### src/rtl/xillybus_lite_regs.sv
// Xillybus-Lite responder: register bank, timer/compare, doorbell FIFO, IRQ.
// Define XLITE_REGS_TIMER_EN to build the CNT/CMP timer; otherwise they read 0.
module xillybus_lite_regs #(
  parameter logic [31:0] ID_VALUE = 32'h584C_0001,
  parameter int          FIFO_AW  = 4
) (
  input  logic        bus_clk,
  input  logic        bus_rst_n,
  input  logic        user_wren,
  input  logic [3:0]  user_wstrb,
  input  logic        user_rden,
  input  logic [31:0] user_addr,
  input  logic [31:0] user_wr_data,
  output logic [31:0] user_rd_data,
  output logic        user_irq
);

  localparam int DEPTH = 2 ** FIFO_AW;
  localparam logic [FIFO_AW:0] FULL_LVL = {1'b1, {FIFO_AW{1'b0}}};

  logic [2:0]         ofs;
  logic [4:0]         ctrl;
  logic [1:0]         irq_stat;
  logic [31:0]        scratch;
  logic [31:0]        cnt_q;
  logic [31:0]        cmp_q;
  logic [31:0]        rd_mux;
  logic [31:0]        status;
  logic [31:0]        mem [DEPTH];
  logic [FIFO_AW-1:0] wptr;
  logic [FIFO_AW-1:0] rptr;
  logic [FIFO_AW:0]   level;
  logic               empty;
  logic               full;
  logic               push_req;
  logic               push;
  logic               pop;
  logic               ovf_set;
  logic               hit_set;
  logic [1:0]         clr;
  logic               unused_addr;

  assign ofs         = user_addr[4:2];
  assign unused_addr = ^{user_addr[31:5], user_addr[1:0]};

  function automatic logic [31:0] bmerge(
    input logic [31:0] old,
    input logic [31:0] d,
    input logic [3:0]  s
  );
    bmerge = old;
    for (int i = 0; i < 4; i++)
      if (s[i]) bmerge[8*i +: 8] = d[8*i +: 8];
  endfunction

  assign empty    = (level == '0);
  assign full     = (level == FULL_LVL);
  assign push_req = user_wren && ofs == 3'd7 && |user_wstrb;
  assign pop      = user_rden && ofs == 3'd7 && !empty;
  assign push     = push_req && (!full || pop);
  assign ovf_set  = push_req && full && !pop;
  assign clr      = (user_wren && ofs == 3'd3 && user_wstrb[0])
                  ? user_wr_data[1:0] : 2'b00;

`ifdef XLITE_REGS_TIMER_EN
  logic hit;
  logic wr_cnt;
  logic wr_cmp;

  assign hit     = ctrl[0] && cnt_q == cmp_q;
  assign hit_set = hit;
  assign wr_cnt  = user_wren && ofs == 3'd4;
  assign wr_cmp  = user_wren && ofs == 3'd5;

  // free-running counter; a bus write beats both increment and reload
  always_ff @(posedge bus_clk or negedge bus_rst_n) begin
    if (!bus_rst_n) begin
      cnt_q <= '0;
      cmp_q <= '0;
    end else begin
      if (wr_cnt)
        cnt_q <= bmerge(cnt_q, user_wr_data, user_wstrb);
      else if (ctrl[0])
        cnt_q <= (ctrl[4] && hit) ? '0 : cnt_q + 32'd1;
      if (wr_cmp)
        cmp_q <= bmerge(cmp_q, user_wr_data, user_wstrb);
    end
  end
`else
  assign cnt_q   = '0;
  assign cmp_q   = '0;
  assign hit_set = 1'b0;
`endif

  // control and scratch registers with byte strobes
  always_ff @(posedge bus_clk or negedge bus_rst_n) begin
    if (!bus_rst_n) begin
      ctrl    <= '0;
      scratch <= '0;
    end else begin
      if (user_wren && ofs == 3'd1 && user_wstrb[0])
        ctrl <= user_wr_data[4:0];
      if (user_wren && ofs == 3'd6)
        scratch <= bmerge(scratch, user_wr_data, user_wstrb);
    end
  end

  // sticky status; a set in the same cycle as its clear wins
  always_ff @(posedge bus_clk or negedge bus_rst_n) begin
    if (!bus_rst_n) irq_stat <= '0;
    else irq_stat <= (irq_stat & ~clr) | {ovf_set, hit_set};
  end

  // fifo pointers and fill level
  always_ff @(posedge bus_clk or negedge bus_rst_n) begin
    if (!bus_rst_n) begin
      wptr  <= '0;
      rptr  <= '0;
      level <= '0;
    end else begin
      if (push) wptr <= wptr + 1'b1;
      if (pop)  rptr <= rptr + 1'b1;
      unique case ({push, pop})
        2'b10:   level <= level + 1'b1;
        2'b01:   level <= level - 1'b1;
        default: level <= level;
      endcase
    end
  end

  // fifo storage, no reset needed since level gates every read
  always_ff @(posedge bus_clk) begin
    if (push) mem[wptr] <= user_wr_data;
  end

  // status word assembly
  always_comb begin
    status = '0;
    status[0] = empty;
    status[1] = full;
    status[FIFO_AW+8:8] = level;
  end

  // read mux, sampled in the rden cycle
  always_comb begin
    rd_mux = '0;
    unique case (ofs)
      3'd0:    rd_mux = ID_VALUE;
      3'd1:    rd_mux = {27'd0, ctrl};
      3'd2:    rd_mux = status;
      3'd3:    rd_mux = {30'd0, irq_stat};
      3'd4:    rd_mux = cnt_q;
      3'd5:    rd_mux = cmp_q;
      3'd6:    rd_mux = scratch;
      default: rd_mux = empty ? '0 : mem[rptr];
    endcase
  end

  // registered read data and level interrupt
  always_ff @(posedge bus_clk or negedge bus_rst_n) begin
    if (!bus_rst_n) begin
      user_rd_data <= '0;
      user_irq     <= 1'b0;
    end else begin
      if (user_rden) user_rd_data <= rd_mux;
      user_irq <= (irq_stat[0] & ctrl[1])
                | (irq_stat[1] & ctrl[2])
                | (!empty & ctrl[3]);
    end
  end

endmodule

### config.mk
export PLATFORM = asap7
export DESIGN_NAME = xillybus_lite_regs
export DESIGN_NICKNAME = d
export VERILOG_FILES = /design/src/rtl/xillybus_lite_regs.sv
export SDC_FILE = /design/constraint.sdc
export NUM_CORES = 1
export LEC_CHECK = 0
export BUFFER_PORTS_ARGS = -buffer_cell BUFx2_ASAP7_75t_R
export CAP_MARGIN = 30
export CORE_MARGIN = 1.5
export CORE_UTILIZATION = 54
export CORNER = BC
export CTS_BUF_LIST = BUFx8_ASAP7_75t_R
export CTS_CLUSTER_DIAMETER = 30
export DETAILED_ROUTE_END_ITERATION = 7
export PLACE_DENSITY = 0.76
export SLEW_MARGIN = 20
export SYNTH_ARGS = -nofsm -noshare
export SYNTH_HDL_FRONTEND = slang
export SYNTH_SLANG_ARGS = --single-unit
### constraint.sdc
# times in ps, capacitances in fF
create_clock -name bus_clk -period 250 [get_ports bus_clk]
set_input_delay 50 -clock bus_clk [delete_from_list [all_inputs] [get_ports bus_clk]]
set_output_delay 50 -clock bus_clk [all_outputs]
set_load 2 [all_outputs]
==> results.md, run 1 <==
- The minimum clock period after layout is 249 ps.
- The number of input and output port buffers inserted is 75.
- Post-CTS repair changed the size of 0 cells.
- The total wirelength of the detailed-routed design is 9300 um.
- The HPWL after detailed placement is 6120 um.
- The horizontal die dimension is 30.5 um.
- For this run, the number of Yosys warnings is 1.
- The number of ports placed on the die boundary is 105.
- The final routed DRC violation total is 0.
- The peak clock frequency supported by timing is 4020 MHz.
- Averaged over all synthesized cells, the footprint is 0.134 um^2.
- Synthesis inferred 597 register bits.
- For the pin with the worst max-slew slack, the measured transition is 142 ps.
- The y dimension of the die is 30.5 um.
- Prior to clock tree synthesis, the placed netlist has a worst setup slack of 0.726 ps.
- The first global-routing pass estimated 14,000 um of wire.
- The pin count of the biggest net entering global routing is 50.
- The most common cell after layout, fill and taps aside is DFFHQNx1.
- The ratio of routed vias to standard cells is 8.00.
- The first TritonRoute pass finished after 4 iterations.
- The number of different library cells used by synthesis comes to 43.
- The most frequently used flop master after synthesis is DFFHQNx1.
- The antenna diode count is 0.
- The area growth from synthesis to layout is 6.72%.
- Global routing finished with a remaining overflow of 0.
- The vias after detailed routing is 27.8k.
- Of the available clock period, the critical path in the final layout requires 0.995.
- The initial utilization of the core area, before any placement, comes to 0.546.
- Across the VDD grid, the largest voltage drop is 13.5 mV.
- The standby leakage power is 278 nW.
- Across every metal layer, demand over resource in global routing totals 0.118.
- The detail route stage leaves a number of antenna-violating nets equal to 0.
- The worst min-delay path class is input pin to async pin.
- The run finished with clean final reports.
- The async set-or-reset flop fraction in the synthesized netlist is 0.142.
- Counting the buffers created by CTS gives 69.
- The register area share after synthesis is 0.444.
- The worst setup path is captured at a register.
- The remaining max-slew budget at the tightest pin is 0.558.
- STA puts the critical path data arrival time at 302 ps.
- The fraction of final layout cells with drive strength greater than 1 is 0.292.
- After the last flow step, the layout net total stands at 3,244.
- The synthesized instance count is 3,056.
- Max-cap violations in this run came to 0.
- The floorplan row count is 101.
- The number of hold violations in the final report came to 0.
- The floorplan step defined a core boundary enclosing 750 um^2.
- Setup total negative slack on the finished layout was measured at 0 ps.
- Along the worst path, the maximum fanout reaches 27.
- The critical setup path kind is register to register.
- The relative contribution of combinational cells to total power is 0.373.
- The via count of the first global-routing pass was 25.2k.
- The die area is 931 um^2.
- The number of cells on the worst reg-to-reg path is 7.
- Dividing the detail-routed wire length by the instance count gives 2.68 um.
- The depth of the CTS H-tree is 3.
- The sequential fraction of design power is 0.441.
- TritonCTS built the clock tree.
- At the end of routability-driven placement, the weighted congestion stood at 0.579.
- On the final layout, the worst hold slack is 5.92 ps.
- The clock tree buffer depth is 3.
- The final standard cell utilization of the core is 0.582.
- The clock transition at the registers of the reported paths is 12 ps.
- The number of pins with negative max-slew slack in the final report is 0.
- The setup skew after layout is 5.46 ps.
- The clock group share of total power is 0.186.
- The critical path data required time is 303 ps.
- The clock latency at the later pin of the worst-skew pair is 69 ps.
- The top cell types in the final layout, fill and taps aside, are DFFHQNx1, NAND2x1, AO21x1.
- The iteration-0 DRC count of the detailed router is 707.
- Setup violations remaining at the end of the flow were counted as 0.
- The tree is rooted in a BUFx8.
- The post-synthesis cell area is 409 um^2.
- Setup repair after global routing could not meet its margin everywhere.
- STA classifies the critical path startpoint as a register.
- The power per cell area is 35,200 nW/um^2.
- The number of clock sinks is 597.
- The switching power is 4.87 mW.
- Once routing completed, OpenROAD measured the worst setup slack at 1.22 ps.
- Internal power comes to 10.5 mW.
- The switching part of the total is 0.317.
[flip-flops by register name, summed over array words and instances (netlist names), 2 cells and up]
name and cells:
ctrl 5, irq_stat 2, level 5, mem 512
rptr 4, scratch 32, user_rd_data 32, wptr 4
[metal layers]
metal  vias up  wire length (um)  global-route usage
M1       10400                 -                   -
M2       15300              3330               0.284
M3        1961              4370               0.234
M4         196              1390              0.0368
M5           4               207              0.0219
M6           0                10                   0
M7           -                 0                   0
[critical path, stage by stage (launching register included)]
cell and delay (ps):
DFFASRHQNx1 70, BUFx3 32, BUFx6f 20, NAND2x1 19
OA211x2 22, OR3x1 12, AND3x1 19, OA31x2 19
[Yosys cell counts (4+ instances only)]
| cell type | count | share of area |
|---|---|---|
| AO22x1 | 4 | 0.0013 |
| AND4x1 | 8 | 0.0020 |
| BUFx6f | 18 | 0.0064 |
| XNOR2x2 | 10 | 0.0039 |
| INVx1 | 177 | 0.019 |
| AOI22x1 | 7 | 0.0025 |
| OA21x2 | 230 | 0.057 |
| OA22x2 | 8 | 0.0029 |
| BUFx2 | 192 | 0.034 |
| OAI21x1 | 31 | 0.0088 |
| AO21x1 | 392 | 0.084 |
| AND5x1 | 8 | 0.0023 |
| DFFHQNx1 | 512 | 0.37 |
| BUFx12f | 16 | 0.010 |
| NAND2x1 | 485 | 0.10 |
| OA31x2 | 15 | 0.0080 |
| OR3x1 | 55 | 0.012 |
| AO221x1 | 28 | 0.010 |
| AO33x2 | 33 | 0.012 |
| AOI21x1 | 10 | 0.0029 |
| OR5x1 | 5 | 0.0014 |
| AO21x2 | 28 | 0.0070 |
| NOR2x1 | 332 | 0.071 |
| OA211x2 | 151 | 0.043 |
| AND2x2 | 97 | 0.021 |
| OR2x2 | 14 | 0.0030 |
| DFFASRHQNx1 | 85 | 0.079 |
| BUFx3 | 44 | 0.0094 |
| AND3x1 | 22 | 0.0047 |
| OR4x1 | 20 | 0.0050 |
[kinds of logic (layout without fill, tap and decap cells)]
family,Yosys count,after routing,share of synthesized area
compound gates,942,942,0.242
buf+inv,450,531,0.0800
fa+ha+maj,2,2,0.000820
xor+xnor,11,11,0.00431
flops,597,597,0.444
simple gates,1053,1053,0.229
other cells,1,85,0.000107
[power by group through the flow]
stage	Sequential, mW	Clock (mW)	Combinational (mW)
floorplan	6.76	0	5.01
finish	6.77	2.85	5.73
global route	6.83	2.98	5.94
global placement	6.86	0	5.60
CTS	6.77	2.86	5.69
detailed placement	6.88	0	5.66
[metrics by stage]
| step | area, um^2 | instances | power, mW |
|---|---|---|---|
| after floorplan | 413 | 3140 | 11.8 |
| after global placement | 420 | 3350 | 12.5 |
| after detailed placement | 420 | 3350 | 12.5 |
| after CTS | 436 | 3473 | 15.3 |
| after global routing | 436 | 3474 | 15.8 |
| final | 436 | 3474 | 15.3 |
[worst paths after layout]
check	slack, ps	endpoint	startpoint
max	1	user_rd_data[17]	rptr[1]
min	6	user_rd_data[20]	bus_rst_n
max reg2reg	1	user_rd_data[17]	rptr[1]
min reg2reg	36	mem[9][22]	mem[9][22]
max in group asynchronous	180	user_rd_data[3]	bus_rst_n
min in group bus_clk	13	mem[15][15]	user_wr_data[15]
[what timing repair did]
item	CTS	global route
hold buffers	2	0
setup buffers	0	1
endpoints found under the hold margin	14	0
endpoints found under the setup margin	0	2
[cell type report]
class / instances / area (um^2)
flip-flops and latches: 597 / 182
inverters: 178 / 7.86
clock inverters: 36 / 1.74
well taps: 253 / 7.38
tie cells: 85 / 3.72
fillers: 3651 / 313
repair buffers: 232 / 23.5
clock buffers: 85 / 14.9
multi-input cells: 2008 / 196
Note: power is estimated with default switching activity, not from simulation.
==> run 2, diff against run 1 <==
==> constraint.sdc (replaced) <==
# times in ps, capacitances in fF
create_clock -name bus_clk -period 210 [get_ports bus_clk]
set_input_delay 42 -clock bus_clk [delete_from_list [all_inputs] [get_ports bus_clk]]
set_output_delay 42 -clock bus_clk [all_outputs]
set_load 2 [all_outputs]
==> run 2 against run 1 <==
The flow now finishes with violations (setup timing). Sequential power grew 26%. Fmax grew 2.3%. Setup slack lost 34 ps. Final area grew 19%. Total power grew 37%. Die area is the same. Register-to-register slack lost 34 ps. Worst hold slack gained 0.17 ps. Clock-buffer cell count grew 3. Critical path type unchanged. Highest routed layer unchanged.
==> results.md, run 2 (synthesis results as in run 1) <==
- The checks that failed: setup timing.
- The cell count after placement came to 3,421 (+2.1%).
- The total wirelength of the detailed-routed design came to 12,000 um (+29%).
- The final RePlAce weighted congestion came to 0.593 (+2.5%).
- The maximum fanout encountered on the critical timing path is 7 (-74%).
- The setup slack after layout is -33.3 ps (-34.5 ps).
- The fraction of final layout cells with drive strength greater than 1 was 0.486 (+0.193).
- The number of clock sinks was 597 (unchanged).
- The critical path data required time is 271 ps (-32 ps).
- The via count of the first global-routing pass is 26.9k (+6.5%).
- The global router's overall resource usage was 0.140 (+0.0224).
- The depth of the CTS H-tree is 3 (unchanged).
- The placement-stage worst setup slack is -35.9 ps (-36.6 ps).
- The most common cell after layout, fill and taps aside is DFFHQNx1.
- The largest registers in the layout are mem: 512 flops, scratch: 32 flops, user_rd_data: 32 flops.
- The internal power contribution is 14.1 mW (+34%).
- The final period utilization is 1.16 (+0.163).
- The M3 routed wirelength is 5850 um (+34%).
- The placement-stage cell area is 443 um^2 (+5.6%).
- The area inside the core boundary is 750 um^2 (unchanged).
- The number of hold violations in the final report is 0 (unchanged).
- The cell chosen for the clock root is BUFx8.
- Setup repair after global routing could not meet its margin everywhere.
- The peak clock frequency supported by timing was 4110 MHz (+2.3%).
- The pin count of the biggest net entering global routing is 44 (-12%).
- The ratio of routed vias to standard cells is 8.43 (+5.3%).
- The HPWL after detailed placement is 6590 um (+7.6%).
- The clock transition at the registers of the reported paths is 12 ps (about the same).
- The remaining max-slew budget at the tightest pin came to 0.640 (+0.0825).
- The detailed-routing iteration count for the pre-antenna-repair pass is 5 (+1).
- The remaining antenna violation count after routing is 0 (unchanged).
- The die area is 931 um^2 (unchanged).
- By startpoint and endpoint, the worst setup path is classified as register to register.
- The type of element launching the critical path is a register.
- The number of ports placed on the die boundary is 105 (unchanged).
- The final standard cell utilization of the core is 0.695 (+0.113).
- The final routed DRC violation total is 0 (unchanged).
- The wire length on M2 is 3690 um (+11%).
- The standby leakage power came to 404 nW (+45%).
- In the layout the commonest cells are DFFHQNx1, AO21x1, NAND2x1.
- The wire length of the first global-routing pass is 16,300 um (+16%).
- The power per cell area came to 40,500 nW/um^2 (+15%).
- The vias after detailed routing is 31.5k (+13%).
- The worst IR drop on VDD was 17.2 mV (+28%).
- The minimum clock period after layout is 243 ps (-5.51 ps).
- The worst min-delay path class is input pin to register.
- The switching part of the total is 0.332 (+0.0148).
- The TritonCTS buffer count came to 71 (+2.9%).
- The reported max-cap violation count is 0 (unchanged).
- The area used by multi-input combinational logic is 227 um^2 (+16%).
- The endpoint class of the critical path is a register.
- The overall power came to 21.1 mW (+37%).
- The switching power is 7.00 mW (+44%).
- The relative contribution of combinational cells to total power is 0.429 (+0.056).
- The number of filler cells placed in the layout came to 2,950 (-19%).
- The TritonCTS clock tree is built.
- The number of input and output port buffers inserted was 75 (unchanged).
- The number of pins with negative max-slew slack in the final report is 0 (unchanged).
- The flow ran to the end, but the final reports show violations.
- The M4 wirelength from detailed routing is 2060 um (+48%).
- The final worst hold slack came to 6.09 ps (+0.168 ps).
- The y dimension of the die came to 30.5 um (unchanged).
- The final non-filler cell total is 3,734 (+7.5%).
- The floorplan row count is 101 (unchanged).
- The per-cell routed wire length is 3.21 um (+20%).
- The total negative slack is -10,576 ps (-10,576 ps).
- The sequential fraction of design power is 0.403 (-0.038).
- The horizontal die dimension was 30.5 um (unchanged).
- The total grt overflow came to 0 (unchanged).
- The antenna diode count came to 0 (unchanged).
- The setup-violating endpoint count in the final report came to 542 (+542).
- The net count of the finished layout came to 3,503 (+8.0%).
- The register with the most flip-flops in the final layout is mem.
- The initial standard-cell utilization of the core is 0.546 (unchanged).
- The setup skew after layout is 4.57 ps (-0.889 ps).
- The transition time at the pin with the least slew margin is 115 ps (-26.4 ps).
- The iteration-0 DRC count of the detailed router is 774 (+9.5%).
- The flip-flop count of the largest register, all copies and words added is 512 (unchanged).
- The clock tree buffer depth is 3 (unchanged).
- From synthesis to final layout, the design area changed by 27.4%.
- The clock group share of total power is 0.168 (-0.018).
- The sequential cell area was 182 um^2 (unchanged).
- The data arrival time of the worst path is 304 ps (+2 ps).
- The clock latency at the later pin of the worst-skew pair came to 70 ps (about the same).
- The post-route standard cell area excluding fillers is 521 um^2 (+19%).
## run 2: changes by cell type in the layout (fill, tap and decap cells not counted), sizes merged
cell | previous run | this run
AND2 | 97 | 99
BUF | 317 | 574
INV | 214 | 215
## run 2: power by group through the flow
stage               Combinational, mW  Sequential, mW  Clock [mW]
floorplan                        6.26            8.29           0
global placement                 7.24            8.38           0
detailed placement               7.33            8.42           0
CTS                              7.86            8.40        3.49
global route                     9.27            8.57        3.64
finish                           9.04            8.50        3.54
## run 2: layout make-up
class	count	area share
tie cells	85	0.00714
repair inverters	1	0.000280
well taps	253	0.0142
multi-input cells	2010	0.436
inverters	178	0.0155
clock inverters	36	0.00336
clock buffers	88	0.0296
flip-flops and latches	597	0.348
repair buffers	486	0.146
## run 2: layer usage
layer	share of wire	up-vias	track usage
M7	0	-	0
M6	0.00042	0	0
M5	0.031	7	0.0247
M4	0.17	345	0.0483
M3	0.49	2938	0.285
M2	0.31	17300	0.326
M1	-	10900	-
## run 2: critical path, cell delays in order, from the launching register on
cell and delay, ps:
DFFASRHQNx1 47, BUFx3 18, AND4x2 16, AND3x4 26
BUFx6f 14, OR4x2 34, BUFx6f 19, BUFx3 24
NAND2x1 10, OA21x2 17
## run 2: final timing paths
check,start,endpoint,slack [ps],cells past startpoint
setup / recovery,level[1],mem[3][25],-33,9
setup reg to reg,level[1],mem[3][25],-33,9
max in group asynchronous,bus_rst_n,user_rd_data[4],158,4
hold reg to reg,mem[9][18],mem[9][18],36,1
min in group asynchronous,bus_rst_n,user_rd_data[24],13,4
hold / removal,user_wr_data[24],scratch[24],6,2
## run 2: timing repair
item                                    in CTS  in global routing
hold endpoints to repair                    16                  0
gates cloned                                79                 34
setup buffers                               57                 32
hold buffers                                 3                  0
endpoints found under the setup margin     530                545
pin swaps                                   20                 91
resized for setup                          505                258
==> run 3, diff against run 2 <==
--- a/config.mk
+++ b/config.mk
@@ -14,6 +14,7 @@
 export CTS_CLUSTER_DIAMETER = 30
 export DETAILED_ROUTE_END_ITERATION = 7
 export PLACE_DENSITY = 0.76
+export RECOVER_POWER = 50
 export SLEW_MARGIN = 20
 export SYNTH_ARGS = -nofsm -noshare
 export SYNTH_HDL_FRONTEND = slang
==> run 3 against run 2 <==
The run still ends with setup timing unresolved. Global-route usage did not move. Non-clock buffer count did not move. Worst hold slack barely moved. Clock-buffer cell count did not move. Cell count did not move. Critical path depth did not move. Combinational power barely moved. Sequential power barely moved. Highest routed layer unchanged.
==> results.md, run 3 (synthesis results as in run 1) <==
- The antenna diode count is 0 (unchanged).
- The most frequent cell on the critical path is BUFx6f.
- The total grt overflow was 0 (unchanged).
- The net count of the finished layout came to 3,503 (unchanged).
- The final period utilization is 1.16 (-0.00121).
- The per-cell routed wire length was 3.21 um (about the same).
- The setup slack after layout is -33.0 ps (+0.254 ps).
- The number of input and output port buffers inserted is 75 (unchanged).
- The number of ports placed on the die boundary came to 105 (unchanged).
- The overall power is 21.1 mW (about the same).
- The clock transition at the registers of the reported paths came to 12 ps (about the same).
- The horizontal die dimension is 30.5 um (unchanged).
- The slowest stage of the critical path belongs to the cell DFFASRHQNx1.
- The remaining max-slew budget at the tightest pin is 0.479 (-0.161).
- The stage delay of the slowest cell on the critical path is 47 ps (about the same).
- The final reports fail on setup timing.
- The data arrival time of the worst path is 303 ps (about the same).
- The TritonCTS clock tree is built.
- In this run the critical register-to-register path is launched from level[1].
- The fraction of final layout cells with drive strength greater than 1 is 0.486 (unchanged).
- The flip-flop count of the largest register, all copies and words added is 512 (unchanged).
- The number of pins with negative max-slew slack in the final report came to 0 (unchanged).
- The area used by multi-input combinational logic was 227 um^2 (unchanged).
- The most common cell after layout, fill and taps aside is DFFHQNx1.
- The final non-filler cell total was 3,734 (unchanged).
- The number of filler cells placed in the layout is 2,954 (+0.14%).
- The cell count after placement is 3,421 (unchanged).
- The remaining antenna violation count after routing was 0 (unchanged).
- The setup-violating endpoint count in the final report is 542 (unchanged).
- The peak clock frequency supported by timing is 4120 MHz (+0.10%).
- The power per cell area is 40,500 nW/um^2 (about the same).
- The register-to-register setup slack is -33 ps (about the same).
- The wire length of the first global-routing pass is 16,300 um (unchanged).
- The sequential cell area is 182 um^2 (unchanged).
- The depth of the CTS H-tree is 3 (unchanged).
- The final standard cell utilization of the core is 0.695 (about the same).
- The worst setup path is of the register to register kind.
- The number of clock sinks is 597 (unchanged).
- The flow ran to the end, but the final reports show violations.
- Walking the worst path, the cells encountered are BUFx3 > AND4x2 > AND3x4 > BUFx6f > OR4x2 > BUFx6f > BUFx12f > NAND2x1 > OA21x2.
- The standby leakage power is 403 nW (about the same).
- The wire length on M2 is 3680 um (-0.38%).
- The area growth from synthesis to layout is 27.4% (about the same).
- The total wirelength of the detailed-routed design came to 12,000 um (about the same).
- The minimum clock period after layout is 243 ps (-0.254 ps).
- The worst IR drop on VDD is 17.2 mV (about the same).
- The critical path capture point is mem[3][22].
- Setup repair after global routing could not meet its margin everywhere.
- The vias after detailed routing is 31.4k (-0.24%).
- The die area is 931 um^2 (unchanged).
- The area inside the core boundary is 750 um^2 (unchanged).
- The final RePlAce weighted congestion is 0.593 (unchanged).
- The worst min-delay path class is input pin to register.
- The transition time at the pin with the least slew margin is 167 ps (+51.6 ps).
- The worst register-to-register path ends at mem[3][22].
- The total negative slack is -10,632 ps (-56.6 ps).
- The ratio of routed vias to standard cells is 8.41 (-0.24%).
- The floorplan row count was 101 (unchanged).
- The global router's overall resource usage came to 0.140 (unchanged).
- The setup skew after layout is 4.49 ps (-0.0806 ps).
- The pin count of the biggest net entering global routing is 44 (unchanged).
- The final routed DRC violation total is 0 (unchanged).
- The worst setup path is launched from a register.
- The y dimension of the die is 30.5 um (unchanged).
- The placement-stage cell area is 443 um^2 (unchanged).
- The number of hold violations in the final report was 0 (unchanged).
- The M3 routed wirelength was 5860 um (+0.21%).
- The largest registers in the layout are mem: 512 flops, scratch: 32 flops, user_rd_data: 32 flops.
- The post-route standard cell area excluding fillers is 521 um^2 (about the same).
- The root buffer cell chosen for the clock tree is BUFx8.
- Tracing the worst setup path back leads to its startpoint at level[1].
- The critical path data required time was 270 ps (about the same).
- The iteration-0 DRC count of the detailed router is 836 (+8.0%).
- The register with the most flip-flops in the final layout is mem.
- The HPWL after detailed placement came to 6590 um (unchanged).
- The initial standard-cell utilization of the core was 0.546 (unchanged).
- The reported max-cap violation count is 0 (unchanged).
- The TritonCTS buffer count is 71 (unchanged).
- The startpoint identified for the worst hold timing path is user_wr_data[24].
- The maximum fanout encountered on the critical timing path is 8 (+1).
- The via count of the first global-routing pass is 26.9k (unchanged).
- The clock latency at the later pin of the worst-skew pair is 69 ps (about the same).
- The detailed-routing iteration count for the pre-antenna-repair pass came to 4 (-1).
- The cell depth of the worst flop-to-flop path was 9 (unchanged).
- The worst setup path is captured at a register.
- The clock tree buffer depth is 3 (unchanged).
- The M4 wirelength from detailed routing came to 2070 um (+0.68%).
- In the layout the commonest cells are DFFHQNx1, AO21x1, NAND2x1.
## run 3: changes by cell type in the layout (fill, tap and decap cells not counted)
cell | before | now
BUFx2 | 81 | 83
BUFx6f | 123 | 121
## run 3: timing repair
| action | in CTS | in global routing |
|---|---|---|
| setup buffers | 57 | 32 |
| pin swaps | 20 | 91 |
| gates cloned | 79 | 34 |
| endpoints found under the hold margin | 16 | 0 |
| hold buffers | 3 | 0 |
| endpoints found under the setup margin | 530 | 545 |
| gates resized for setup | 505 | 258 |
## run 3: where the power goes
part / total (mW) / internal (mW) / switching (mW)
combinational: 9.04 / 5.26 / 3.78
clock: 3.54 / 1.93 / 1.61
sequential: 8.50 / 6.89 / 1.61
total: 21.1 / 14.1 / 7.01
## run 3: layer usage
| metal | up-vias | part of all wire | track usage |
|---|---|---|---|
| M2 | 17300 | 0.31 | 0.326 |
| M5 | 4 | 0.030 | 0.0247 |
| M3 | 2887 | 0.49 | 0.285 |
| M7 | - | 0 | 0 |
| M1 | 10900 | - | - |
| M6 | 0 | 0.00025 | 0 |
| M4 | 320 | 0.17 | 0.0483 |
## run 3: worst min-delay path by stage
stage / end / slack (ps) / cells past startpoint
2_1_floorplan: ctrl[0] / 25 / 0
3_3_place_gp: mem[9][22] / 35 / 1
3_5_place_dp: mem[9][22] / 35 / 1
4_1_cts: mem[9][13] / 0.7 / 3
5_1_grt: scratch[24] / 3 / 2
6_report: scratch[24] / 6 / 2
## run 3: cell type report
class	count	area share
timing repair inverter	1	0.000280
inverter	178	0.0155
multi-input combinational	2010	0.436
tie	85	0.00714
timing repair buffer	486	0.146
clock inverter	36	0.00336
sequential	597	0.349
clock buffer	88	0.0296
tap	253	0.0142
## run 3: critical path, delay by kind of cell (launching register included)
family	cells	cell delay, ps
simple gates	4	87
flops	1	47
buf+inv	4	70
compound gates	1	16
## run 3: stage by stage
step                      hold slack (ps)  setup slack (ps)
after global placement               34.7             -36.3
after floorplan                      25.1             -43.6
final                                6.12             -33.0
after global routing                 2.72             -37.2
after CTS                           0.716             -27.9
after detailed placement             35.2             -35.9
